`config.mk`:
```
export PLATFORM = ihp-sg13g2
export DESIGN_NAME = pc_seq
export DESIGN_NICKNAME = d
export VERILOG_FILES = /design/src/rtl/pc_seq.sv
export SDC_FILE = /design/constraint.sdc
export NUM_CORES = 1
export LEC_CHECK = 0
export ABC_AREA = 1
export BUFFER_PORTS_ARGS = -buffer_cell sg13g2_buf_2
export CAP_MARGIN = 20
export CORE_ASPECT_RATIO = 1.4
export CORE_MARGIN = 20
export CORE_UTILIZATION = 50
export DETAILED_ROUTE_END_ITERATION = 8
export MAX_ROUTING_LAYER = Metal4
export PLACE_DENSITY_LB_ADDON = 0.08
export REMOVE_ABC_BUFFERS = 1
export SLEW_MARGIN = 30
export SYNTH_ARGS = -nofsm -noshare
export SYNTH_HDL_FRONTEND = slang
export SYNTH_SLANG_ARGS = --single-unit
```
`constraint.sdc`:
```
create_clock -name clk -period 1.3 [get_ports clk]
set_input_delay 0.065 -clock clk [delete_from_list [all_inputs] [get_ports clk]]
set_output_delay 0.065 -clock clk [all_outputs]
set_load 0.02 [all_outputs]
```
`src/rtl/pc_seq.sv`:
```
// -----------------------------------------------------------------------------
// pc_seq -- program counter sequencer with a return-address stack and a
// RUN/HALT control state.
//
// The pc is a plain register that drives the program memory address directly.
// On every enabled cycle in RUN it advances by exactly one of these actions,
// highest priority first: enter HALT, return, call, branch, increment.
//
// Ports:
//   clk       in   rising-edge clock for all state
//   reset     in   synchronous, active-high; overrides every other input
//   en        in   advance enable in RUN (0 = stall, requests dropped)
//   branch    in   jump request; rel selects relative (pc+target) or absolute
//   rel       in   qualifies branch
//   call      in   push pc+1 and jump to target (absolute)
//   ret       in   pop the return address into pc
//   target    in   [P_SIZE] jump/call target, two's-complement offset if rel
//   halt_req  in   enter HALT (pc and stack held)
//   resume    in   leave HALT, unless halt_req is also asserted
//   pc        out  [P_SIZE] registered program counter
//   halted    out  1 while in HALT; this is the state register made visible
//   ovf       out  sticky: call attempted with the stack full
//   unf       out  sticky: ret attempted with the stack empty
// -----------------------------------------------------------------------------
module pc_seq #(
    parameter int P_SIZE  = 6,
    parameter int S_DEPTH = 4
) (
    input  logic              clk,
    input  logic              reset,
    input  logic              en,
    input  logic              branch,
    input  logic              rel,
    input  logic              call,
    input  logic              ret,
    input  logic [P_SIZE-1:0] target,
    input  logic              halt_req,
    input  logic              resume,
    output logic [P_SIZE-1:0] pc,
    output logic              halted,
    output logic              ovf,
    output logic              unf
);

    // The stack pointer counts entries, so it needs to hold 0..S_DEPTH.
    localparam int SP_W = $clog2(S_DEPTH + 1);

    localparam logic [P_SIZE-1:0] PC_ONE = {{(P_SIZE-1){1'b0}}, 1'b1};
    localparam logic [SP_W-1:0]   SP_ONE = {{(SP_W-1){1'b0}}, 1'b1};
    localparam logic [SP_W-1:0]   SP_FULL = SP_W'(S_DEPTH);

    typedef enum logic {
        S_RUN  = 1'b0,
        S_HALT = 1'b1
    } state_t;

    state_t            state_q, state_d;
    logic [P_SIZE-1:0] pc_q, pc_d;
    logic [SP_W-1:0]   sp_q, sp_d;
    logic              ovf_q, ovf_d;
    logic              unf_q, unf_d;
    logic [P_SIZE-1:0] stack_q [S_DEPTH];
    logic [P_SIZE-1:0] stack_d [S_DEPTH];

    logic [P_SIZE-1:0] pc_inc;
    logic [SP_W-1:0]   sp_top;
    logic [P_SIZE-1:0] top_val;
    logic              stk_empty;
    logic              stk_full;
    logic              do_push;

    assign pc_inc    = pc_q + PC_ONE;
    assign sp_top    = sp_q - SP_ONE;
    assign stk_empty = (sp_q == '0);
    assign stk_full  = (sp_q == SP_FULL);

    // Read of the top entry. Only used when the stack is non-empty, so the
    // wrapped sp_top seen on an empty stack never reaches the pc.
    always_comb begin
        top_val = '0;
        for (int i = 0; i < S_DEPTH; i++) begin
            if (SP_W'(i) == sp_top) begin
                top_val = stack_q[i];
            end
        end
    end

    // Next-state / next-pc selection.
    always_comb begin
        state_d = state_q;
        pc_d    = pc_q;
        sp_d    = sp_q;
        ovf_d   = ovf_q;
        unf_d   = unf_q;
        do_push = 1'b0;

        case (state_q)
            S_RUN: begin
                if (en) begin
                    if (halt_req) begin
                        state_d = S_HALT;
                    end else if (ret) begin
                        if (!stk_empty) begin
                            pc_d = top_val;
                            sp_d = sp_top;
                        end else begin
                            unf_d = 1'b1;
                            pc_d  = pc_inc;
                        end
                    end else if (call) begin
                        if (!stk_full) begin
                            do_push = 1'b1;
                            sp_d    = sp_q + SP_ONE;
                            pc_d    = target;
                        end else begin
                            ovf_d = 1'b1;
                            pc_d  = pc_inc;
                        end
                    end else if (branch) begin
                        // A P_SIZE-bit add wraps modulo 2^P_SIZE, which is the
                        // same result as adding the sign-extended offset and
                        // truncating, so no explicit extension is needed.
                        pc_d = rel ? (pc_q + target) : target;
                    end else begin
                        pc_d = pc_inc;
                    end
                end
            end
            S_HALT: begin
                if (resume && !halt_req) begin
                    state_d = S_RUN;
                end
            end
            default: begin
                state_d = S_RUN;
            end
        endcase
    end

    // Stack write: the pushed return address lands in slot sp_q.
    always_comb begin
        stack_d = stack_q;
        for (int i = 0; i < S_DEPTH; i++) begin
            if (do_push && (SP_W'(i) == sp_q)) begin
                stack_d[i] = pc_inc;
            end
        end
    end

    always_ff @(posedge clk) begin
        if (reset) begin
            state_q <= S_RUN;
            pc_q    <= '0;
            sp_q    <= '0;
            ovf_q   <= 1'b0;
            unf_q   <= 1'b0;
        end else begin
            state_q <= state_d;
            pc_q    <= pc_d;
            sp_q    <= sp_d;
            ovf_q   <= ovf_d;
            unf_q   <= unf_d;
        end
    end

    // Stack contents are left unreset: an empty pop never reads them.
    always_ff @(posedge clk) begin
        stack_q <= stack_d;
    end

    assign pc     = pc_q;
    assign halted = (state_q == S_HALT);
    assign ovf    = ovf_q;
    assign unf    = unf_q;

endmodule

```
Word-level counts from Yosys, hierarchy flattened --
Index checks and enable logic that the tools add are counted. Widths: inputs -> output; s select.
Word-level totals: bits in registers 36, bits of input ports 15, output and inout bits 9, word-level logic and storage cells 62
Cells by class: add/sub/neg operators 4, equal/unequal tests 9, multiplexer cells 24, bitwise operators 3, reduce and logical (&&, ||, !) cells 13
Operators with widths (number):
- $mux 6 | 10
- $eq 2x3->1 const A | 4
- $mux 3 | 4
- $reduce_and 6->1 | 2
- $mux 1 | 9
- $add 6x1->6 const B | 1
- $add 6x6->6 | 1
- $eq 1x3->1 const A | 2
- $logic_not 3->1 | 2
- $logic_and 1x1->1 | 5
- $reduce_and 5->1 | 1
- $ne 2x2->1 const B | 2
- $add 3x1->3 const B | 1
- $eq 3x3->1 const B | 1
- $not 1->1 | 3
- $reduce_and 3->1 | 1
- $sub 3x1->3 const B | 1
- $pmux 1 s2 | 1
- $reduce_bool 2->1 | 1
- $logic_not 1->1 | 1

Longest topological paths before layout --
Gate-level depths: netlist of run 1.
depth in word-level cells 8, mapped depth 16, gate-level depth less buffers 16

Least setup slack after synthesis of run 1 --
Ideal clock, no wire load.
kind register to register, from register pc_q[1], in the netlist pc[1], to register pc_q[5], in the netlist pc[5], setup time 0.126 ns, arrival 1.133 ns, slack 0.040 ns, cell stages (with the launch flop) 16, period minus slack after synthesis 1.260 ns, cell sequence dfrbpq_1 nor2_2 o21ai_1 nand2_2 nand2_2 nand2_2 nand2_2 nand2_2 nand3_1 nand3_1 nand2_1 nand3_1 nand2_1 nand2_2 nand2_2 a21oi_2
Between the ends: cells in the longest elaborated chain, start to end 5
Ends and longest elaborated chain:
- from (decl) | line 58 | logic [P_SIZE-1:0] pc_q, pc_d;
- from (signal assigned) | line 159 | pc_q <= pc_d;
- $add 6x6->6 | line 123 | pc_d = rel ? (pc_q + target) : target;
- $mux 6 | line 123
- $mux 6 | line 119 | end else if (branch) begin
- $mux 6 | line 110 | end else if (call) begin
- $mux 6 * | line 102 | end else if (ret) begin
Every way passes the cells marked *; elsewhere a longest branch is shown, timed or not. A chain may end at the register's enable or synchronous reset.

Worst setup path after layout of run 1 --
Same ends and word-level chain as after synthesis.

==> out/results.ini, run 1 <==
[global_routing]
grt_pass1_wl_um=11200
track_usage=0.0899
grt_max_degree=9
gr-total-overflow=0
antenna_found_initial=0
grt_pass1_vias=1962

[synth]
ys_types=28
synth_area_leaders=dfrbpq_1 (46%), a21oi_1 (7.9%), nand2_1 (6.3%)
syn_area_mm2=0.00381
synth-main-ff-cell=dfrbpq_1
synth_compound_area_frac=0.185
synthXorXnorAreaFrac=0.0343
avgSynthCellArea_um2=14.5
yosysTopAreaCellShare=0.463
yosysTopAreaCell=dfrbpq_1
muxShareOfSynthArea=0
yosys_warnings=1
synth_comb_area_leader=simple AND/OR/NAND/NOR gates
synth-simple-area-share=0.252
ys_seq_elements=36
synthCells=263
ys_seq_area_frac=0.463

[pwr]
comb_power_share=0.109
clockPowerShare=0.212
switching_share=0.189
leakagePower_nw=172
switchingPower_mw=0.472
peakVddDrop_uv=4690
power_density_mw_per_mm2=533
pwr-share-seq=0.679
intPower_mw=2.02
total_power_mw=2.50

[worst_setup_path]
crit_family=simple AND/OR/NAND/NOR gates
endpoint_kind=flop
r2r_cells=15
critPathRequiredTime_ps=1410
cp_num_cells=15
startpoint_type=flop
reg2reg_to=pc[5]$_SDFFE_PP0P_
worstPathCellList=nor2_2, o21ai_1, nand2_2, nand2_2, nand2_2, nand2_2, nand2_2, nand3_1, nand3_1, nand2_1, nand3_1, nand2_1, nand2_2, nand2_2, a21oi_2
worstPathArrival_ps=1330
cpPeakStageDelay_ps=210
reg2reg_from=pc[1]$_SDFFE_PP0P_
path_max_fanout=5
crit_path_frequent_cell=nand2_2
crit_type=flop to flop
reg2reg_slack_ps=80
critPathBufInv=0
slowest_stage=dfrbpq_2

[placed_design]
dp.cells=346
hpwlAfterDp_um=5670
io_buffers=23
gp_congestion=0.553

[die]
tapCellCount=0
die_h_um=143
rows=26
die_w_um=114
io_pins=24
placeableCoreArea_mm2=0.00722
initial_utilization=0.528
die_area_mm2=0.0163

[final_layout]
stdcell_count=368
drive_gt1_frac=0.177
syn_to_final_growth_pct=23.0
antenna_cells=0
final_nets=381

[drt]
drt_iter0_markers=101
num_vias=2002
drt_pass1_iterations=4
drc=0
routedWlPerCell_um=19.6
via_per_inst=5.44
ant_nets=0
drt-total-wl_um=7200

[worst_hold_path]
min_path_cells=3
min_from=en
hold_end=halted$_SDFF_PP0_
hold_path_class=primary input to flop

[flow_run]
maxCapViolations=0

[sta]
finalCritPeriodShare=0.936
slew_headroom=0.899
rsz0062_at_grt=true
fmax_mhz=821
worstMarginPinSlew_ps=252
worst_clock_skew_ps=5.58
drv_fanout=0
post-route-min-period_ps=1220
drv_slew=0
setup_viol=0
hold_ws_ps=35.7
finalHoldViolCount=0

[clock_network]
htreeDepth=3
clockBufferDepth=2
tritoncts=built
cts_buffers=9
clk_pin_slew_ps=40
root_buffer=buf_4
insertion_delay_ps=230
clkSinkCount=36

[outcome]
outcome=completed

==> final cells by class <==
type / count / area (um^2)
fillers: 409 / 2530
multi-input cells: 191 / 1800
flip-flops and latches: 36 / 1770
repair buffers: 65 / 550
tie cells: 36 / 261
inverters: 27 / 151
clock buffers: 9 / 131
clock inverters: 4 / 21.8
==> cells by family after synthesis <==
kind of cell	count (synthesis)
and+or+nand+nor	112
AOI/OAI and AO/OA	70
DFF	36
xor gates and xnor gates	9
other	1
buffers and inverters	35
==> cell usage in the layout, fill, tap and decap left out, drive strengths merged <==
cell and n:
nor2b 4, xnor2 5, nand4 1, nor2 35, nor3 8, dfrbpq 36, and3 1, nand2 43
a221oi 7, xor2 4, nand3 15, dlygate4sd3 2, a21oi 35, nand2b 3, a22oi 11, tiehi 36
buf 72, inv 31, nand3b 1, o21ai 17, and2 1
==> state kept, by name (all words and copies together) (netlist names) <==
signal	count
stack_q	24
sp_q	3
ovf	1
pc	6
halted	1
unf	1
==> synthesized netlist by cell type (2+ instances only) <==
cell type  number
o21ai_1        17
buf_4           2
nor3_2          4
nand2_1        33
inv_1          25
nand2b_1        3
nor2_1         32
xnor2_1         5
nor2b_1         4
xor2_1          4
nor2_2          3
inv_2           2
a22oi_1        11
nor3_1          4
a21oi_1        33
buf_1           2
buf_2           3
a21oi_2         2
nand2_2        10
nand3_1        15
a221oi_1        7
dfrbpq_1       36
==> power groups by stage <==
stage          logic, mW  registers [mW]  clock network, mW
6_report           0.272            1.70              0.529
5_1_grt            0.305            1.70              0.595
4_1_cts            0.264            1.69              0.542
3_5_place_dp       0.259            1.71                  0
3_3_place_gp       0.254            1.71                  0
2_1_floorplan      0.156            1.71                  0
==> worst max path at each step <==
| stage | startpoint | endpoint |
|---|---|---|
| global placement | pc[0]$_SDFFE_PP0P_ | pc[5]$_SDFFE_PP0P_ |
| global route | pc[2]$_SDFFE_PP0P_ | pc[5]$_SDFFE_PP0P_ |
| floorplan | pc[0]$_SDFFE_PP0P_ | pc[5]$_SDFFE_PP0P_ |
| detailed placement | pc[0]$_SDFFE_PP0P_ | pc[5]$_SDFFE_PP0P_ |
| finish | pc[1]$_SDFFE_PP0P_ | pc[5]$_SDFFE_PP0P_ |
| CTS | pc[0]$_SDFFE_PP0P_ | pc[5]$_SDFFE_PP0P_ |
==> worst register-to-register path, delay by kind of cell (launching register included) <==
| kind | cells | stage delay (ps) |
|---|---|---|
| AO/OA/AOI/OAI | 2 | 170 |
| AND/OR/NAND/NOR | 13 | 720 |
| flip-flops | 1 | 210 |
==> routing by layer <==
metal / wire length [um] / track usage
Metal5: 0 / -
Metal4: 100 / 0
Metal3: 2950 / 0.0979
Metal2: 4150 / 0.169
==> what timing repair did <==
| item | in CTS | in global routing |
|---|---|---|
| endpoints found under the hold margin | 3 | 0 |
| hold buffers | 2 | 0 |
| setup endpoints to repair | 0 | 2 |
| gates resized for setup | 0 | 5 |
| setup buffers | 0 | 7 |
==> stage by stage <==
| stage | TNS, ps | utilization | cell area [um^2] | setup WS, ps |
|---|---|---|---|---|
| 5_1_grt | -6.58 | 0.649 | 4680 | -6.58 |
| 3_5_place_dp | 0 | 0.615 | 4440 | 13.1 |
| 3_3_place_gp | 0 | 0.615 | 4440 | 54.0 |
| 2_1_floorplan | -33.8 | - | 3970 | -33.8 |
| 4_1_cts | 0 | 0.640 | 4620 | 4.74 |
| 6_report | 0 | 0.649 | 4680 | 82.7 |
No activity file was read; power rests on OpenSTA's default activity.
==> inputs of run 2 (changes only) <==
- ABC_AREA: 1 -> 0
==> out/results.ini, run 2 <==
[outcome]
outcome=completed

[synth]
yosys_warnings=1
synthCells=251
synth-simple-area-share=0.216
synth-main-ff-cell=dfrbpq_1
avgSynthCellArea_um2=16.9
ys_types=37
yosysTopAreaCellShare=0.417
synth_compound_area_frac=0.125
ys_seq_elements=36
synthXorXnorAreaFrac=0.0343
synth.most_common_cell=dfrbpq_1
yosysTopAreaCell=dfrbpq_1
netlist_top_cells_count=dfrbpq_1 (36), mux2_1 (28), nor2_1 (22)
synth_area_leaders=dfrbpq_1 (42%), mux2_1 (12%), nor2_1 (3.8%)
ys_seq_area_frac=0.417
muxShareOfSynthArea=0.147
syn_area_mm2=0.00423
synth_comb_area_leader=simple AND/OR/NAND/NOR gates

[placed_design]
hpwlAfterDp_um=6430
gp_congestion=0.567
dp.cells=329
io_buffers=23

[clock_network]
htreeDepth=3
tritoncts=built
clockBufferDepth=2
clkSinkCount=36
insertion_delay_ps=220
cts_buffers=9
root_buffer=buf_4
clk_pin_slew_ps=40

[sta]
finalHoldViolCount=0
drv_fanout=0
post-route-min-period_ps=1240
fmax_mhz=806
setup_viol=0
setup_tns_ps=0
slew_headroom=0.899
finalCritPeriodShare=0.954
worst_clock_skew_ps=6.63
drv_slew=0
worstMarginPinSlew_ps=253
rsz0062_at_grt=false

[drt]
drt-total-wl_um=7880
drt_pass1_iterations=4
ant_nets=0
via_per_inst=5.99
drt_iter0_markers=133
drc=0
routedWlPerCell_um=22.8
num_vias=2066

[die]
tapCellCount=0
die_w_um=118
placeableCoreArea_mm2=0.00818
initial_utilization=0.517
rows=28
die_h_um=149
io_pins=24
die_area_mm2=0.0175

[worst_setup_path]
critPathRequiredTime_ps=1410
path_max_fanout=6
crit_type=flop to flop
startpoint_type=flop
worstPathArrival_ps=1350
endpoint_kind=flop

[global_routing]
track_usage=0.0911
grt_max_degree=9
grt_pass1_wl_um=12500
antenna_found_initial=0
gr-total-overflow=0
grt_pass1_vias=2055

[final_layout]
layout_common_cells=dfrbpq_1 (36), tiehi (36), mux2_1 (28), buf_2 (28), buf_1 (26)
regMostFlops=stack_q
multi_input_area_mm2=0.00221
stdcell_count=345
nFillCells=462
final_nets=358
largest_reg_flops=24
syn_to_final_growth_pct=16.5
drive_gt1_frac=0.145
antenna_cells=0
seqCellArea_mm2=0.00176

[pwr]
leakagePower_nw=222
power_density_mw_per_mm2=498
peakVddDrop_uv=5260

[worst_hold_path]
hold_path_class=primary input to flop

[flow_run]
maxCapViolations=0

## run 2: per-stage QoR
step	hold WS (ps)	utilization	setup WS, ps	cell area, um^2	power, mW
floorplan	118	-	18.7	4300	1.83
global placement	244	0.579	86.6	4730	1.94
detailed placement	243	0.579	72.5	4730	1.95
CTS	2.38	0.597	57.1	4880	2.46
global route	25.5	0.602	4.18	4930	2.55
finish	32.7	0.602	59.7	4930	2.45
## run 2: final timing paths
check	start	to	slack, ps	cells past startpoint
min	halt_req	halted$_SDFF_PP0_	30	3
min reg2reg	ovf$_SDFFE_PP0P_	ovf$_SDFFE_PP0P_	290	2
max reg2reg	pc[3]$_SDFFE_PP0P_	pc[5]$_SDFFE_PP0P_	60	6
max	pc[3]$_SDFFE_PP0P_	pc[5]$_SDFFE_PP0P_	60	6
## run 2: what timing repair did
| action | in CTS | in global routing |
|---|---|---|
| endpoints found under the setup margin | 0 | 4 |
| resized for setup | 0 | 1 |
| setup buffers | 0 | 2 |
| hold buffers | 0 | 1 |
| hold endpoints to repair | 0 | 1 |
## run 2: worst max-delay path: stages (launching register included)
cell      delay [ps]
dfrbpq_1         240
nor2_1           100
or2_1            120
a221oi_1         210
mux2_1           220
mux2_1           130
a21o_1           110
## run 2: where the power goes
group / internal, mW / switching [mW]
logic: 0.148 / 0.173
clock network: 0.263 / 0.253
registers: 1.59 / 0.0288
## run 2: cell type report
| cell class | count | area share |
|---|---|---|
| clock inverter | 4 | 0.00442 |
| tie | 36 | 0.0530 |
| multi-input combinational | 192 | 0.449 |
| inverter | 12 | 0.0133 |
| timing repair buffer | 56 | 0.0961 |
| sequential | 36 | 0.358 |
| clock buffer | 9 | 0.0265 |
## run 2: kinds of logic (layout without fill, tap and decap cells)
logic type | count (synthesis) | count (layout)
AO/OA/AOI/OAI | 50 | 50
XOR/XNOR | 10 | 10
buffers and inverters | 22 | 81
flip-flops | 36 | 36
multiplexers | 31 | 31
other | 1 | 36
AND/OR/NAND/NOR | 101 | 101
## run 2: per-layer routing
layer	global-route usage	wire length [um]
Metal5	-	0
Metal4	0.00110	551
Metal2	0.183	4290
Metal3	0.0896	3030
==> inputs of run 3 (changes only) <==
- CORE_UTILIZATION: 50 -> 40
==> out/results.ini, run 3 (same netlist as run 2, synthesis figures left out) <==
[outcome]
outcome=completed

[clock_network]
tritoncts=built
clkSinkCount=36
clockBufferDepth=2
root_buffer=buf_4
cts_buffers=9
insertion_delay_ps=230
clk_pin_slew_ps=40
htreeDepth=3

[drt]
drt-total-wl_um=8480
via_per_inst=5.89
dr_wl_metal4_um=477
wl_metal3_um=3340
drc=0
ant_nets=0
drt_iter0_markers=137
routedLengthmetal2_um=4660
drt_pass1_iterations=4
num_vias=2068
routedWlPerCell_um=24.2

[die]
die_area_mm2=0.0205
die_w_um=127
initial_utilization=0.418
io_pins=24
die_h_um=162
tapCellCount=0
rows=31
placeableCoreArea_mm2=0.0101

[global_routing]
antenna_found_initial=0
grt_max_degree=9
track_usage=0.0818
grt_pass1_wl_um=13200
grt_pass1_vias=2141
gr-total-overflow=0

[sta]
drv_fanout=0
drv_slew=0
rsz0062_at_grt=false
post-route-min-period_ps=1190
fmax_mhz=840
slew_headroom=0.909
setup_tns_ps=0
hold_ws_ps=37.1
setup_viol=0
finalCritPeriodShare=0.916
finalHoldViolCount=0
worst_clock_skew_ps=7.48
fin_ws_ps=110
worstMarginPinSlew_ps=229

[flow_run]
maxCapViolations=0

[worst_hold_path]
hold_end=halted$_SDFF_PP0_
min_path_cells=3
min_from=halt_req
hold_path_class=primary input to flop

[worst_setup_path]
critPathRequiredTime_ps=1410
reg2reg_to=stack_q[3]$_DFFE_PP_
path_max_fanout=8
cpPeakStageDelay_ps=210
startpoint_type=flop
endpoint_kind=flop
worstPathArrival_ps=1300
slowest_stage=dfrbpq_1
crit_path_frequent_cell=buf_2
crit_type=flop to flop
r2r_cells=5
worstPathCellList=buf_2, buf_1, nand4_1, buf_2, mux2_1
critPathBufInv=3
crit_family=buffers and inverters
reg2reg_slack_ps=110
cp-startpoint=sp_q[1]$_SDFFE_PP0P_
reg2reg_from=sp_q[1]$_SDFFE_PP0P_

[final_layout]
final_common_cell=tiehi
largest_reg_flops=24
layout_common_cells=tiehi (36), dfrbpq_1 (35), buf_1 (34), mux2_1 (28), buf_2 (26)
antenna_cells=0
final_nets=364
regMostFlops=stack_q
syn_to_final_growth_pct=17.5
nFillCells=640
drive_gt1_frac=0.142

[pwr]
intPower_mw=2.00
peakVddDrop_uv=7680
comb_power_share=0.131
power_density_mw_per_mm2=498
leakagePower_nw=334
switchingPower_mw=0.475
pwr-share-seq=0.653
clockPowerShare=0.217
switching_share=0.192

[placed_design]
gp_congestion=0.568
io_buffers=23
pre_cts_slack_ps=78.5
hpwlAfterDp_um=6750

-- run 3: changes by cell type in the layout (fill, tap and decap cells not counted), sizes merged --
cell | previous run | this run
buf | 64 | 70
-- run 3: how the worst max path moves through the flow --
stage | endpoint | slack, ps | cells after the start
6_report | stack_q[3]$_DFFE_PP_ | 110 | 5
5_1_grt | stack_q[2]$_DFFE_PP_ | 0.9 | 5
4_1_cts | stack_q[22]$_DFFE_PP_ | 70 | 6
3_5_place_dp | pc[4]$_SDFFE_PP0P_ | 80 | 7
3_3_place_gp | pc[4]$_SDFFE_PP0P_ | 60 | 7
2_1_floorplan | pc[5]$_SDFFE_PP0P_ | 20 | 6
-- run 3: power groups by stage --
stage / Clock (mW) / Combinational [mW] / Sequential, mW
global route: 0.595 / 0.358 / 1.62
global placement: 0 / 0.319 / 1.63
floorplan: 0 / 0.186 / 1.65
finish: 0.536 / 0.323 / 1.62
detailed placement: 0 / 0.316 / 1.63
CTS: 0.551 / 0.322 / 1.61
-- run 3: worst register-to-register path, stage delays in order (launching register included) --
cell,delay [ps]
dfrbpq_1,210
buf_2,160
buf_1,170
nand4_1,200
buf_2,180
mux2_1,150
-- run 3: stage by stage --
stage | area (um^2) | total power, mW | std cells | util
after floorplan | 4300 | 1.83 | 276 | -
after global placement | 4780 | 1.95 | 335 | 0.472
after detailed placement | 4780 | 1.95 | 335 | 0.472
after CTS | 4940 | 2.49 | 349 | 0.488
after global routing | 4970 | 2.57 | 351 | 0.491
final | 4970 | 2.47 | 351 | 0.491
-- run 3: what timing repair did --
action,in CTS,in global routing
hold buffers,1,0
endpoints found under the setup margin,0,4
resized for setup,0,2
setup buffers,0,2
endpoints found under the hold margin,4,0
-- run 3: layout make-up --
type / count / area [um^2] / share of cell area
clock buffers: 9 / 131 / 0.0263
clock inverters: 4 / 21.8 / 0.00438
inverters: 12 / 67.1 / 0.0135
multi-input cells: 192 / 2210 / 0.445
flip-flops and latches: 36 / 1770 / 0.355
tie cells: 36 / 261 / 0.0526
repair buffers: 62 / 513 / 0.103
-- run 3: per-layer routing --
layer	part of all wire	vias to the layer above	GRT usage
Metal5	0	-	-
Metal4	0.056	0	0
Metal3	0.39	64	0.0836
Metal2	0.55	921	0.161
Metal1	-	1083	-
